File: config.mk
export PLATFORM = ihp-sg13g2
export DESIGN_NAME = scanned_display_driver
export DESIGN_NICKNAME = d
export VERILOG_FILES = /design/src/rtl/display_pkg.sv /design/src/rtl/hex_segment_decoder.sv /design/src/rtl/scanned_display_driver.sv
export SDC_FILE = /design/constraint.sdc
export NUM_CORES = 1
export LEC_CHECK = 0
export ABC_CLOCK_PERIOD_IN_PS = 1600
export BUFFER_PORTS_ARGS = -buffer_cell sg13g2_buf_2
export CORE_MARGIN = 20
export CORE_UTILIZATION = 36
export CTS_CLUSTER_SIZE = 4
export DETAILED_ROUTE_END_ITERATION = 8
export GPL_TIMING_DRIVEN = 0
export PLACE_DENSITY = 0.59
export SKIP_LAST_GASP = 1
export SLEW_MARGIN = 20
export SYNTH_ARGS = -nofsm -noshare
export SYNTH_HDL_FRONTEND = slang
export SYNTH_HIERARCHICAL = 1
export SYNTH_SLANG_ARGS = --single-unit
File: constraint.sdc
create_clock -name clk -period 1.6 [get_ports clk]
set_clock_uncertainty 0.1 [all_clocks]
set_input_delay 0.08 -clock clk [delete_from_list [all_inputs] [get_ports clk]]
set_output_delay 0.08 -clock clk [all_outputs]
set_load 0.02 [all_outputs]
File: src/rtl/display_pkg.sv
// Shared constants for the scanned display: segment width, blank pattern,
// the sixteen hex glyphs for a 15-segment digit, and the code-to-glyph decode.
package display_pkg;

    localparam int SEG_W = 15;

    localparam logic [SEG_W-1:0] SEG_BLANK = 15'h0000;

    localparam logic [SEG_W-1:0] SEG_0 = 15'h0C3F;
    localparam logic [SEG_W-1:0] SEG_1 = 15'h0406;
    localparam logic [SEG_W-1:0] SEG_2 = 15'h00DB;
    localparam logic [SEG_W-1:0] SEG_3 = 15'h00CF;
    localparam logic [SEG_W-1:0] SEG_4 = 15'h00E6;
    localparam logic [SEG_W-1:0] SEG_5 = 15'h00ED;
    localparam logic [SEG_W-1:0] SEG_6 = 15'h00FD;
    localparam logic [SEG_W-1:0] SEG_7 = 15'h1401;
    localparam logic [SEG_W-1:0] SEG_8 = 15'h00FF;
    localparam logic [SEG_W-1:0] SEG_9 = 15'h00E7;
    localparam logic [SEG_W-1:0] SEG_A = 15'h00F7;
    localparam logic [SEG_W-1:0] SEG_B = 15'h128F;
    localparam logic [SEG_W-1:0] SEG_C = 15'h0039;
    localparam logic [SEG_W-1:0] SEG_D = 15'h120F;
    localparam logic [SEG_W-1:0] SEG_E = 15'h00F9;
    localparam logic [SEG_W-1:0] SEG_F = 15'h00F1;

    function automatic logic [SEG_W-1:0] hex_to_seg(input logic [3:0] code);
        logic [SEG_W-1:0] seg;
        case (code)
            4'h0:    seg = SEG_0;
            4'h1:    seg = SEG_1;
            4'h2:    seg = SEG_2;
            4'h3:    seg = SEG_3;
            4'h4:    seg = SEG_4;
            4'h5:    seg = SEG_5;
            4'h6:    seg = SEG_6;
            4'h7:    seg = SEG_7;
            4'h8:    seg = SEG_8;
            4'h9:    seg = SEG_9;
            4'hA:    seg = SEG_A;
            4'hB:    seg = SEG_B;
            4'hC:    seg = SEG_C;
            4'hD:    seg = SEG_D;
            4'hE:    seg = SEG_E;
            4'hF:    seg = SEG_F;
            default: seg = SEG_BLANK;
        endcase
        return seg;
    endfunction

endpackage

File: src/rtl/hex_segment_decoder.sv
// Combinational 4-bit hex code to 15-segment glyph decoder.
module hex_segment_decoder
    import display_pkg::*;
(
    input  logic [3:0]       code,
    output logic [SEG_W-1:0] seg
);

    // Table lookup of the glyph for the selected code
    always_comb begin
        seg = hex_to_seg(code);
    end

endmodule

File: src/rtl/scanned_display_driver.sv
// Time-multiplexed driver for DIGITS 15-segment digits. Holds one hex code per
// digit, scans them one slot at a time with a dead cycle between digits, and
// pulses frame_done when the scan wraps back to digit 0.
// Optional build macro: LEADING_ZERO_BLANK_EN blanks leading zero digits
// (digit 0 always shows its code).
//
// Decode always looks at the store's next-state value so that a write landing
// on the same edge as the output update is shown immediately.
module scanned_display_driver
    import display_pkg::*;
#(
    parameter int DIGITS   = 4,
    parameter int PRESCALE = 1000
) (
    input  logic                      clk,
    input  logic                      rst_n,
    input  logic                      wr_en,
    input  logic [$clog2(DIGITS)-1:0] wr_addr,
    input  logic [3:0]                wr_data,
    output logic [SEG_W-1:0]          segment_pattern,
    output logic [DIGITS-1:0]         digit_enable,
    output logic                      frame_done
);

    localparam int AW = $clog2(DIGITS);
    localparam int CW = $clog2(PRESCALE);

    logic [3:0]       store      [DIGITS];
    logic [3:0]       store_next [DIGITS];
    logic [AW-1:0]    idx;
    logic [AW-1:0]    idx_next;
    logic [CW-1:0]    cnt;
    logic             tick;
    logic             idx_wrap;
    logic [3:0]       code_sel;
    logic [SEG_W-1:0] dec_seg;
    logic [SEG_W-1:0] pattern_next;

    assign tick     = (cnt == CW'(PRESCALE - 1));
    assign idx_wrap = (idx == AW'(DIGITS - 1));

    // Store contents after this edge's write; out-of-range addresses match no digit
    always_comb begin
        for (int i = 0; i < DIGITS; i++) begin
            store_next[i] = store[i];
            if (wr_en && (wr_addr == AW'(i))) begin
                store_next[i] = wr_data;
            end
        end
    end

    // Digit that will be selected after this edge
    always_comb begin
        idx_next = idx;
        if (tick) begin
            idx_next = idx_wrap ? '0 : idx + 1'b1;
        end
    end

    // Mux the code for the selected digit into the shared decoder
    always_comb begin
        code_sel = store_next[idx_next];
    end

    hex_segment_decoder u_dec (
        .code (code_sel),
        .seg  (dec_seg)
    );

`ifdef LEADING_ZERO_BLANK_EN
    logic lz_blank;

    // Blank a non-zero-index digit when it and every digit above it are zero
    always_comb begin
        lz_blank = (idx_next != '0);
        for (int i = 0; i < DIGITS; i++) begin
            if ((i >= int'(idx_next)) && (store_next[i] != 4'h0)) begin
                lz_blank = 1'b0;
            end
        end
    end

    // Apply blanking on top of the decoded glyph
    always_comb begin
        pattern_next = lz_blank ? SEG_BLANK : dec_seg;
    end
`else
    // Every digit shows its decoded glyph, leading zeros included
    always_comb begin
        pattern_next = dec_seg;
    end
`endif

    // Digit code register file
    always_ff @(posedge clk or negedge rst_n) begin
        if (!rst_n) begin
            for (int i = 0; i < DIGITS; i++) begin
                store[i] <= 4'h0;
            end
        end else begin
            for (int i = 0; i < DIGITS; i++) begin
                store[i] <= store_next[i];
            end
        end
    end

    // Slot prescaler and scan index
    always_ff @(posedge clk or negedge rst_n) begin
        if (!rst_n) begin
            cnt <= '0;
            idx <= '0;
        end else begin
            cnt <= tick ? '0 : cnt + 1'b1;
            idx <= idx_next;
        end
    end

    // Registered pin drive: dead cycle on the tick, otherwise the active digit
    always_ff @(posedge clk or negedge rst_n) begin
        if (!rst_n) begin
            segment_pattern <= SEG_BLANK;
            digit_enable    <= '0;
            frame_done      <= 1'b0;
        end else begin
            segment_pattern <= pattern_next;
            if (tick) begin
                digit_enable <= '0;
                frame_done   <= idx_wrap;
            end else begin
                digit_enable <= DIGITS'(1) << idx;
                frame_done   <= 1'b0;
            end
        end
    end

endmodule

File: ihp-sg13g2_excerpts/config.mk
# Excerpt of ihp-sg13g2/config.mk
# The design's config.mk overrides what is set with ?=.
export DONT_USE_CELLS += \
sg13g2_lgcp_1 \
sg13g2_sighold \
sg13g2_slgcp_1 \
sg13g2_dfrbp_2
export CORE_MARGIN ?= 17.5
export PLACE_DENSITY ?= 0.65
export MIN_ROUTING_LAYER    ?= Metal2
export MAX_ROUTING_LAYER    ?= Metal5
File: ihp-sg13g2_excerpts/tech.lef
# Excerpt of ihp-sg13g2/lef/sg13g2_tech.lef
LAYER Metal1
  TYPE ROUTING ;
  DIRECTION HORIZONTAL ;
  PITCH 0.42 ;
  WIDTH 0.16 ;
END Metal1
LAYER Metal2
  TYPE ROUTING ;
  DIRECTION VERTICAL ;
  PITCH 0.48 ;
  WIDTH 0.20 ;
END Metal2
LAYER Metal3
  TYPE ROUTING ;
  DIRECTION HORIZONTAL ;
  PITCH 0.42 ;
  WIDTH 0.20 ;
END Metal3
LAYER Metal4
  TYPE ROUTING ;
  DIRECTION VERTICAL ;
  PITCH 0.48 ;
  WIDTH 0.20 ;
END Metal4
LAYER Metal5
  TYPE ROUTING ;
  DIRECTION HORIZONTAL ;
  PITCH 0.42 ;
  WIDTH 0.20 ;
END Metal5
# Excerpt of ihp-sg13g2/lef/sg13g2_stdcell.lef
SITE CoreSite
  CLASS CORE ;
  SIZE 0.48 BY 3.78 ;
END CoreSite
File: ihp-sg13g2_excerpts/setRC.tcl
# Excerpt of ihp-sg13g2/setRC.tcl
# kohm/um and pF/um, for estimates until the routed wires are extracted.
set_layer_rc -layer Metal2 -resistance 2.53519E-03 -capacitance 1.69121E-04
set_layer_rc -layer Metal3 -resistance 1.54329E-03 -capacitance 1.82832E-04
set_layer_rc -layer Metal4 -resistance 6.31424E-04 -capacitance 1.66454E-04
set_layer_rc -layer Metal5 -resistance 6.84051E-04 -capacitance 8.57431E-05
set_wire_rc -signal -resistance 2.07259E-03 -capacitance 1.73072E-04
set_wire_rc -clock -resistance 2.48603E-03 -capacitance 1.44812E-04
File: ihp-sg13g2_excerpts/cells.lib
/* Parts of the Liberty data used for synthesis and timing (excerpt, values as in the source).
   Cells: for some kinds of gate, the type with the most instances after synthesis. Some cells of
   the worst setup path after synthesis are included. Some of that path's arcs have their delay
   table, with only the index points near the path's slews and loads. Everything else is left out.
   */
/* ihp-sg13g2/lib/sg13g2_stdcell_typ_1p20V_25C.lib */
library (sg13g2_stdcell_typ_1p20V_25C) {
  delay_model : table_lookup;
  capacitive_load_unit (1,pf);
  leakage_power_unit : "1pW";
  time_unit : "1ns";
  voltage_unit : "1V";
  nom_temperature : 25;
  nom_voltage : 1.2;
  operating_conditions (sg13g2_stdcell_typ_1p20V_25C) {
    process : 1;
    temperature : 25;
    voltage : 1.2;
  }
  lu_table_template (TIMING_DELAY_7x7ds1) {
    variable_1 : input_net_transition;
    variable_2 : total_output_net_capacitance;
  }
  cell (sg13g2_a22oi_1) {
    area : 10.8486;
    cell_leakage_power : 138.865;
    pin (Y) {
      direction : "output";
      function : "!((A1*A2)+(B1*B2))";
      max_capacitance : 0.3;
    }
    pin (A1) {
      direction : "input";
      capacitance : 0.00310361;
      rise_capacitance : 0.00308057;
      fall_capacitance : 0.00312665;
    }
    pin (A2) {
      direction : "input";
      capacitance : 0.00309569;
      rise_capacitance : 0.00314706;
      fall_capacitance : 0.00304433;
    }
    pin (B1) {
      direction : "input";
      capacitance : 0.00303787;
      rise_capacitance : 0.00317505;
      fall_capacitance : 0.0029007;
    }
    pin (B2) {
      direction : "input";
      capacitance : 0.00301539;
      rise_capacitance : 0.00307879;
      fall_capacitance : 0.002952;
    }
  }
  cell (sg13g2_and2_2) {
    area : 10.8864;
    pin (X) {
      direction : "output";
      function : "(A*B)";
      max_capacitance : 0.6;
      timing () {
        related_pin : "A";
        timing_sense : positive_unate;
        timing_type : combinational;
        cell_rise (TIMING_DELAY_7x7ds1) {
          index_1 ("0.0186, 0.0966");
          index_2 ("0.001, 0.0468, 0.078");
          values ( \
            "0.0820807, 0.159907, 0.203916", \
            "0.118442, 0.19711, 0.241118" \
          );
        }
      }
    }
    pin (A) {
      direction : "input";
      capacitance : 0.00253864;
      rise_capacitance : 0.00254264;
      fall_capacitance : 0.00253463;
    }
    pin (B) {
      direction : "input";
      capacitance : 0.00255322;
      rise_capacitance : 0.00261141;
      fall_capacitance : 0.00249503;
    }
  }
  cell (sg13g2_buf_8) {
    area : 23.5872;
    pin (X) {
      direction : "output";
      function : "A";
      max_capacitance : 2.4;
      timing () {
        related_pin : "A";
        timing_sense : positive_unate;
        timing_type : combinational;
        cell_fall (TIMING_DELAY_7x7ds1) {
          index_1 ("0.0966, 0.174, 0.3294");
          index_2 ("0.001, 0.1872");
          values ( \
            "0.100198, 0.166951", \
            "0.124937, 0.193854", \
            "0.160674, 0.234479" \
          );
        }
      }
    }
    pin (A) {
      direction : "input";
      capacitance : 0.00856578;
      rise_capacitance : 0.00870885;
      fall_capacitance : 0.00842272;
    }
  }
  cell (sg13g2_dfrbpq_1) {
    area : 48.9888;
    cell_leakage_power : 510.516;
    pin (Q) {
      direction : "output";
      function : "IQ";
      max_capacitance : 0.3;
      timing () {
        related_pin : "CLK";
        timing_sense : non_unate;
        timing_type : rising_edge;
        cell_rise (TIMING_DELAY_7x7ds1) {
          index_1 ("0.0186, 0.0966, 0.174");
          index_2 ("0.001, 0.0234");
          values ( \
            "0.156312, 0.221556", \
            "0.193883, 0.259702", \
            "0.219552, 0.28525" \
          );
        }
      }
    }
    pin (CLK) {
      direction : "input";
      capacitance : 0.00276968;
      rise_capacitance : 0.00296935;
      fall_capacitance : 0.00253673;
    }
    pin (D) {
      direction : "input";
      capacitance : 0.00141962;
      rise_capacitance : 0.00140953;
      fall_capacitance : 0.00142972;
    }
    pin (RESET_B) {
      direction : "input";
      capacitance : 0.00508666;
      rise_capacitance : 0.00509659;
      fall_capacitance : 0.00507838;
    }
    ff (IQ,IQN) {
      clear : "RESET_B'";
      clocked_on : "CLK";
      next_state : "D";
    }
  }
  cell (sg13g2_nand2_1) {
    area : 7.2576;
    cell_leakage_power : 81.2456;
    pin (Y) {
      direction : "output";
      function : "!(A*B)";
      max_capacitance : 0.3;
    }
    pin (A) {
      direction : "input";
      capacitance : 0.00288593;
      rise_capacitance : 0.00292764;
      fall_capacitance : 0.00284422;
    }
    pin (B) {
      direction : "input";
      capacitance : 0.00297812;
      rise_capacitance : 0.00309603;
      fall_capacitance : 0.0028602;
    }
  }
  cell (sg13g2_nand3_1) {
    area : 9.072;
    pin (Y) {
      direction : "output";
      function : "!(A*B*C)";
      max_capacitance : 0.3;
      timing () {
        related_pin : "A";
        timing_sense : negative_unate;
        timing_type : combinational;
        cell_fall (TIMING_DELAY_7x7ds1) {
          index_1 ("0.0186, 0.0966");
          index_2 ("0.0234, 0.039, 0.0648");
          values ( \
            "0.180243, 0.273306, 0.426913", \
            "0.217081, 0.310674, 0.464647" \
          );
        }
      }
    }
    pin (A) {
      direction : "input";
      capacitance : 0.00287977;
      rise_capacitance : 0.00291574;
      fall_capacitance : 0.0028438;
    }
    pin (B) {
      direction : "input";
      capacitance : 0.00300949;
      rise_capacitance : 0.00311491;
      fall_capacitance : 0.00290407;
    }
    pin (C) {
      direction : "input";
      capacitance : 0.00297917;
      rise_capacitance : 0.00310025;
      fall_capacitance : 0.00285809;
    }
  }
  cell (sg13g2_nor2_1) {
    area : 7.2576;
    pin (Y) {
      direction : "output";
      function : "!(A+B)";
      max_capacitance : 0.3;
      timing () {
        related_pin : "B";
        timing_sense : negative_unate;
        timing_type : combinational;
        cell_rise (TIMING_DELAY_7x7ds1) {
          index_1 ("0.0186, 0.0966");
          index_2 ("0.001, 0.0234");
          values ( \
            "0.0354437, 0.167884", \
            "0.0583183, 0.203188" \
          );
        }
      }
    }
    pin (A) {
      direction : "input";
      capacitance : 0.00304068;
      rise_capacitance : 0.00301218;
      fall_capacitance : 0.00306918;
    }
    pin (B) {
      direction : "input";
      capacitance : 0.00291906;
      rise_capacitance : 0.00299277;
      fall_capacitance : 0.00284534;
    }
  }
  cell (sg13g2_o21ai_1) {
    area : 9.072;
    cell_leakage_power : 126.64;
    pin (Y) {
      direction : "output";
      function : "!((A1+A2)*B1)";
      max_capacitance : 0.3;
      timing () {
        related_pin : "A2";
        timing_sense : negative_unate;
        timing_type : combinational;
        cell_fall (TIMING_DELAY_7x7ds1) {
          index_1 ("0.0186, 0.0966");
          index_2 ("0.001, 0.0234, 0.039");
          values ( \
            "0.0393224, 0.133673, 0.19786", \
            "0.0625656, 0.168741, 0.233757" \
          );
        }
      }
    }
    pin (A1) {
      direction : "input";
      capacitance : 0.00337155;
      rise_capacitance : 0.00346418;
      fall_capacitance : 0.00327892;
    }
    pin (A2) {
      direction : "input";
      capacitance : 0.0033406;
      rise_capacitance : 0.00352754;
      fall_capacitance : 0.00315366;
    }
    pin (B1) {
      direction : "input";
      capacitance : 0.00320963;
      rise_capacitance : 0.00329962;
      fall_capacitance : 0.00311964;
    }
  }
  cell (sg13g2_or3_2) {
    area : 14.5152;
    pin (X) {
      direction : "output";
      function : "(A+B+C)";
      max_capacitance : 0.6;
      timing () {
        related_pin : "B";
        timing_sense : positive_unate;
        timing_type : combinational;
        cell_rise (TIMING_DELAY_7x7ds1) {
          index_1 ("0.0186, 0.0966, 0.174");
          index_2 ("0.001, 0.0468");
          values ( \
            "0.0716314, 0.144239", \
            "0.114122, 0.187619", \
            "0.143737, 0.219537" \
          );
        }
      }
    }
    pin (A) {
      direction : "input";
      capacitance : 0.00258569;
      rise_capacitance : 0.00259398;
      fall_capacitance : 0.00257739;
    }
    pin (B) {
      direction : "input";
      capacitance : 0.00252154;
      rise_capacitance : 0.00255633;
      fall_capacitance : 0.00248675;
    }
    pin (C) {
      direction : "input";
      capacitance : 0.00239671;
      rise_capacitance : 0.002495;
      fall_capacitance : 0.00229842;
    }
  }
}
**Word level (Yosys, flattened, before mapping)**

Memories as Yosys holds them, arrays and structs flattened. A register that Yosys moved wholly into a read port is not among the register bits.
Cells that the tools add are included.

- Word-level logic and storage cells: 38
- Memories kept: 1
- Register bits after elaboration: 48
- Output and inout bits: 20
- Input bits: 9
- Bits in read-only memories: 192

Memory list:

| memory | words | bits a word | rd ports | clocked after Yosys merged registers in | wr ports | line | source |
|---|---|---|---|---|---|---|---|
| (no name shown) | 16 | 12 | 1 | 1 | 0 | display_pkg.sv:28 | `case (code)` |

- Shift-type cells: 1
- Muxes and demuxes: 12
- $add $sub $neg: 2
- Bitwise gates (word level): 1
- Magnitude comparators: 1
- Reduce and logical (&&, ||, !) cells: 6
- Equality and inequality tests: 5

Operators by type and width:

| cell | number |
|---|---|
| 2-to-1 mux 4 bit | 7 |
| adder 10 x 1 -> 10 bit, second input constant | 1 |
| == test 10 bit, second input constant | 1 |
| 2-to-1 mux 10 bit | 1 |
| binary-select mux 4 bit (select 2 bit) | 1 |
| == test 2 bit, second input constant | 3 |
| logical AND 1 bit | 4 |
| 2-to-1 mux 2 bit | 2 |
| left shift 1 x 2 -> 4 bit, first input constant | 1 |
| >= comparator 3 bit, second input constant | 1 |
| inverter 2 -> 3 bit | 1 |
| adder 2 x 1 -> 2 bit, second input constant | 1 |
| == test 2 x 1 -> 1 bit, second input constant | 1 |
| logical NOT 2 bit | 1 |
| logical NOT 1 bit | 1 |
| 2-to-1 mux 1 bit | 1 |

**Logic depth before layout (Yosys ltp)**

- Depth in word-level cells: 7
- Depth in mapped cells: 11
- Depth with buffers taken out: 8

**By module**

The synthesis kept the hierarchy.

By module, submodules not included:

| module | cells each | times used | sequential area each (um^2) | area each (um^2) |
|---|---|---|---|---|
| scanned_display_driver | 241 | 1 | 2351.5 | 4303.2 |
| hex_segment_decoder | 50 | 1 | 0.0 | 595.1 |

**Least setup slack after synthesis**

No wires, ideal clock.

- Path type: register to register
- Start point: register cnt[6]
- End point: register segment_pattern[5]
- Data required time: 1373 ps
- Stages on the path, launching flop included: 10
- Period minus slack after synthesis: 1662 ps
- Path buffers: 1
- Data arrival time: 1434 ps
- Path slack: -62 ps
- Setup time: 127 ps
- Path through: dfrbpq_1 and2_2 nand4_1 nor2_2 or3_2 nand3_1 buf_8 nor2_1 o21ai_1 a22oi_1

- Longest elaborated chain between the ends: 6

Ends and longest elaborated chain:

| item | line | source |
|---|---|---|
| from (decl) | scanned_display_driver.sv:32 | `logic [CW-1:0] cnt;` |
| from (signal assigned) | scanned_display_driver.sv:113 | `cnt <= tick ? '0 : cnt + 1'b1;` |
| == test 10 bit | scanned_display_driver.sv:39 | `assign tick = (cnt == CW'(PRESCALE - 1));` |
| 2-to-1 mux 2 bit | scanned_display_driver.sv:55 | `if (tick) begin` |
| inverter 2 -> 3 bit (implied by the code) | scanned_display_driver.sv:62 | `code_sel = store_next[idx_next];` |
| binary-select mux 4 bit (select 2 bit) | scanned_display_driver.sv:62 |  |
| 2-to-1 mux 4 bit (implied by the code) (2 in series) | scanned_display_driver.sv:62 |  |
| via code_sel[1] | scanned_display_driver.sv:35 | `logic [3:0] code_sel;` |
| to (decl) | scanned_display_driver.sv:20 | `output logic [SEG_W-1:0] segment_pattern,` |

The timed path passes the listed nets, and every way through them passes these cells. The select of a mux whose other input is x is not followed.

**Worst setup path after layout**

- Start point: register idx[1]
- End point: register segment_pattern[6]

- Longest elaborated chain between the ends: 7

Ends and longest elaborated chain:

| item | line | source |
|---|---|---|
| from (decl) | scanned_display_driver.sv:30 | `logic [AW-1:0] idx;` |
| from (signal assigned) | scanned_display_driver.sv:114 | `idx <= idx_next;` |
| adder 2 x 1 -> 2 bit or == test 2 bit (tied branches) | scanned_display_driver.sv:56, scanned_display_driver.sv:40 |  |
| 2-to-1 mux 2 bit | scanned_display_driver.sv:56 | `idx_next = idx_wrap ? '0 : idx + 1'b1;` |
| 2-to-1 mux 2 bit (*) | scanned_display_driver.sv:55 |  |
| inverter 2 -> 3 bit (implied by the code) (*) | scanned_display_driver.sv:62 |  |
| binary-select mux 4 bit (select 2 bit) (*) | scanned_display_driver.sv:62 |  |
| 2-to-1 mux 4 bit (implied by the code) (*) (2 in series) | scanned_display_driver.sv:62 |  |
| via code_sel[2] | scanned_display_driver.sv:35 |  |

The timed path passes the listed nets; every way through them passes the cells marked *. The select of a mux whose other input is x is not followed.

**Cells and area after synthesis, for the excerpt's cell types**

Instances and area:

| cell type | number | total area (um^2) |
|---|---|---|
| dfrbpq_1 | 48 | 2351.5 |
| o21ai_1 | 35 | 317.5 |
| nand2_1 | 19 | 137.9 |
| a22oi_1 | 15 | 162.7 |
| nand3_1 | 12 | 108.9 |
| nor2_1 | 12 | 87.1 |
| buf_8 | 5 | 117.9 |
| or3_2 | 3 | 43.5 |
| and2_2 | 1 | 10.9 |
| other types (31) | 141 | 1560.4 |
| total | 291 | 4898.3 |

**Cell delays on the worst setup path before layout**

No wires, ideal clock.

- Path type: register to register
- Launch clock arrival: 0.0000 ns

Arcs:

| cell type | timing arc | transitions | slew at the input (ns) | fanout | output load (pF) | cell delay (ns) |
|---|---|---|---|---|---|---|
| dfrbpq_1 | CLK->Q | rise->rise | 0.0000 | 3 | 0.0111 | 0.1768 |
| and2_2 | A->X | rise->rise | 0.0560 | 4 | 0.0117 | 0.1178 |
| nand4_1 | C->Y | rise->fall | 0.0434 | 5 | 0.0203 | 0.2415 |
| nor2_2 | A->Y | fall->rise | 0.2525 | 8 | 0.0274 | 0.1931 |
| or3_2 | B->X | rise->rise | 0.1538 | 1 | 0.0029 | 0.1392 |
| nand3_1 | A->Y | rise->fall | 0.0269 | 7 | 0.0296 | 0.2215 |
| buf_8 | A->X | fall->fall | 0.2608 | 10 | 0.0312 | 0.1565 |
| nor2_1 | B->Y | fall->rise | 0.0374 | 1 | 0.0035 | 0.0562 |
| o21ai_1 | A2->Y | rise->fall | 0.0513 | 1 | 0.0030 | 0.0581 |
| a22oi_1 | A2->Y | fall->rise | 0.0442 | 1 | 0.0014 | 0.0737 |

- Data arrival time: 1.4345 ns
- Data required time: 1.3729 ns
- Path slack: -0.0616 ns

==> results.yml <==
drt:
  wl_per_cell_um: 24.6
  first_pass_iters: 4
  drc: 0
  drt_iter0_drc: 114
  via_count: 2317
  vias_per_cell: 6.10
  postRouteAntennaNets: 0
  wirelength_mm: 9.35
yosys:
  syn-instance-count: 291
  ys_types: 40
  yosysSeqAreaShare_pct: 48.0
  ys.warnings.count: 4
  syn-cell-area_sq_um: 4900
  synthFlopType: "dfrbpq_1"
  ys_ff_latch: 48
  avgSynthCellArea_sq_um: 16.8
floorplan:
  fp.dieW_um: 157
  ios: 29
  tap_cells: 0
  dieArea_sq_um: 24500
  floorplan.initialDensity_pct: 37.2
  coreArea_sq_um: 13200
  core.rowCount: 30
  die_h_um: 157
cts:
  cts.clk_slew.worst_paths_ns: 0.05
  cts_max_level: 3
  cts_sinks: 48
  cts_root_buffer: "buf_4"
  cts_buffers: 9
  clock_path_buffers: 2
  clk_latency_ns: 0.23
  tritoncts: "done"
hold_path:
  min_path_type: "in -> async"
status:
  outcome: "finished with violations"
  failed_checks: "negative setup slack"
timing:
  slew_violations: 0
  fin_setup_tns_ns: -0.904
  drv_fanout: 0
  rsz0062_at_grt: "yes"
  fin_crit_ns: 1.73
  layout_worst_path_cycle_share_pct: 108
  finalHoldViolCount: 0
  setup_viol: 12
  fin_ws_ns: -0.135
  max_freq_mhz: 576
  max_slew_margin_pct: 88.8
  worst_pin_slew_ns: 0.282
place:
  dpl.hpwl_mm: 6.70
  gp_congestion: 0.477
  io_buffer_count: 26
global_route:
  grt_max_degree: 9
  grt.total_usage_pct: 5.25
  grt_pass1_wl_mm: 14.5
  antenna_found_initial: 0
  grt_pass1_vias: 2323
  gr-total-overflow: 0
setup_path:
  crit_path_start_kind: "flip-flop"
  worstSetupStartpoint: "idx[1]"
  crit_chain: "buf_8 -> buf_16 -> buf_16 -> buf_16 -> or2_1 -> o21ai_1 -> a22oi_1 -> o21ai_1 -> nand3_1 -> buf_16 -> buf_8 -> xor2_1 -> nand2_1 -> o21ai_1"
  endpoint_kind: "flip-flop"
  cpMaxStageDelayCell: "dfrbpq_2"
  path_class: "reg -> reg"
  max_stage_delay_ns: 0.21
  required_ns: 1.59
  crit_top_cell: "buf_16"
  r2r_cells: 14
  r2r-start: "idx[1]"
  crit_fanout: 7
  cp_num_buf_inv: 6
  critical-path-top-delay-family: "buffers and inverters"
  reg2reg_to: "segment_pattern[6]"
  arrival_ns: 1.72
  ff2ff_setup_slack_ns: -0.13
layout:
  diodes: 0
  fin_util_pct: 46.7
  area.sequential_sq_um: 2360
  syn_to_final_growth_pct: 25.7
  drive_above_1_share_pct: 25.8
  multi_input_area_sq_um: 2230
  nNetsFinal: 391
  fill_cells: 784
pwr:
  peakVddDrop_v: 0.00738
  p_per_area_nw_per_um2: 487
  p_leak_nw: 483
job:
  drv_cap: 0
-- final cells by class --
| class | instances | share of cell area, % |
|---|---|---|
| Sequential cell | 48 | 38.3 |
| Multi-Input combinational cell | 207 | 36.2 |
| Timing Repair Buffer | 78 | 15.6 |
| Buffer | 21 | 6.13 |
| Clock buffer | 9 | 2.12 |
| Inverter | 14 | 1.27 |
| Tie cell | 3 | 0.354 |
-- where the power goes --
part           internal (mW)  total (mW)  switching, mW
sequential              1.79        1.83         0.0389
combinational          0.368       0.705          0.337
clock                  0.207       0.458          0.251
total                   2.37        3.00          0.627
-- registers in the layout, summed over array words and instances (netlist names) --
name and cells:
cnt 10, idx 2, store 16, segment_pattern 15, frame_done 1, digit_enable 4
-- cells by family (layout without fill, tap and decap cells) --
family	after synthesis	after routing	synth area share (%)
muxes	14	14	5.22
DFF	48	48	48.0
AOI/OAI and AO/OA	61	61	12.1
xor gates and xnor gates	12	12	3.56
and+or+nand+nor	120	120	23.6
other	1	3	0.148
buffers and inverters	35	122	7.37
-- cells in the final DEF (no fill, tap or decap), drive strengths merged, types with 9 or more instances in the layout --
master and n:
a21oi 9, a22oi 15, buf 104, dfrbpq 48, inv 14, mux2 14
nand2 20, nand2b 11, nand3 12, nor2 13, nor2b 14, nor3 10
o21ai 35, or2 13
-- stage by stage --
stage	std cells	setup slack (ns)	instance area, sq um	hold WS (ns)	power [mW]
4_1_cts	371	-0.0934	5950	0.0691	2.98
5_1_grt	380	-0.258	6160	0.0713	3.13
6_report	380	-0.135	6160	0.0630	3.00
3_3_place_gp	319	-0.296	5150	0.179	2.42
3_5_place_dp	342	-0.632	5320	0.182	2.44
2_1_floorplan	293	-0.0393	4920	0.0756	2.26
-- Yosys cell counts (2+ instances only) --
| master | number | area share, % |
|---|---|---|
| a21oi_1 | 9 | 1.7 |
| a221oi_1 | 2 | 0.59 |
| a22oi_1 | 15 | 3.3 |
| and2_1 | 4 | 0.74 |
| and3_1 | 3 | 0.78 |
| and4_1 | 3 | 0.89 |
| buf_1 | 11 | 1.6 |
| buf_2 | 3 | 0.56 |
| buf_8 | 5 | 2.4 |
| dfrbpq_1 | 48 | 48 |
| inv_1 | 14 | 1.6 |
| mux2_1 | 13 | 4.8 |
| nand2_1 | 19 | 2.8 |
| nand2b_1 | 10 | 1.9 |
| nand3_1 | 12 | 2.2 |
| nand3b_1 | 4 | 1.0 |
| nand4_1 | 4 | 0.89 |
| nor2_1 | 12 | 1.8 |
| nor2b_1 | 11 | 2.0 |
| nor2b_2 | 3 | 0.78 |
| nor3_1 | 9 | 1.7 |
| o21ai_1 | 35 | 6.5 |
| or2_1 | 13 | 2.4 |
| or3_2 | 3 | 0.89 |
| xnor2_1 | 6 | 1.8 |
| xor2_1 | 6 | 1.8 |
-- worst reg2reg max path, delay by kind of cell, from the launching register on --
kind / cells / stage delay, ns
AO/OA/AOI/OAI: 4 / 0.28
XOR/XNOR: 1 / 0.12
buffers and inverters: 6 / 0.51
flip-flops: 1 / 0.21
AND/OR/NAND/NOR: 3 / 0.38
-- repair_timing --
item	4_1_cts	5_1_grt
endpoints found under the hold margin	8	0
setup buffers	17	9
hold buffers	4	0
pin swaps	23	18
setup endpoints to repair	12	12
gates resized for setup	54	15
-- worst max-delay path by stage --
stage                         endpoint  slack, ns  cells after the start
finish              segment_pattern[6]      -0.13                     14
global route        segment_pattern[6]      -0.26                     14
CTS                 segment_pattern[5]      -0.09                     12
detailed placement  segment_pattern[5]      -0.63                     14
global placement    segment_pattern[5]      -0.30                      9
floorplan           segment_pattern[5]      -0.04                      9
-- routing by layer --
metal	routed length, um	part of all wire (%)	vias to the layer above	global-route usage (%)
Metal5	0	0	-	0
Metal4	234	2.5	0	0
Metal3	4220	45	50	8.82
Metal2	4900	52	1039	12.6
Metal1	-	-	1228	-
Note: power is estimated with default switching activity, not from simulation.
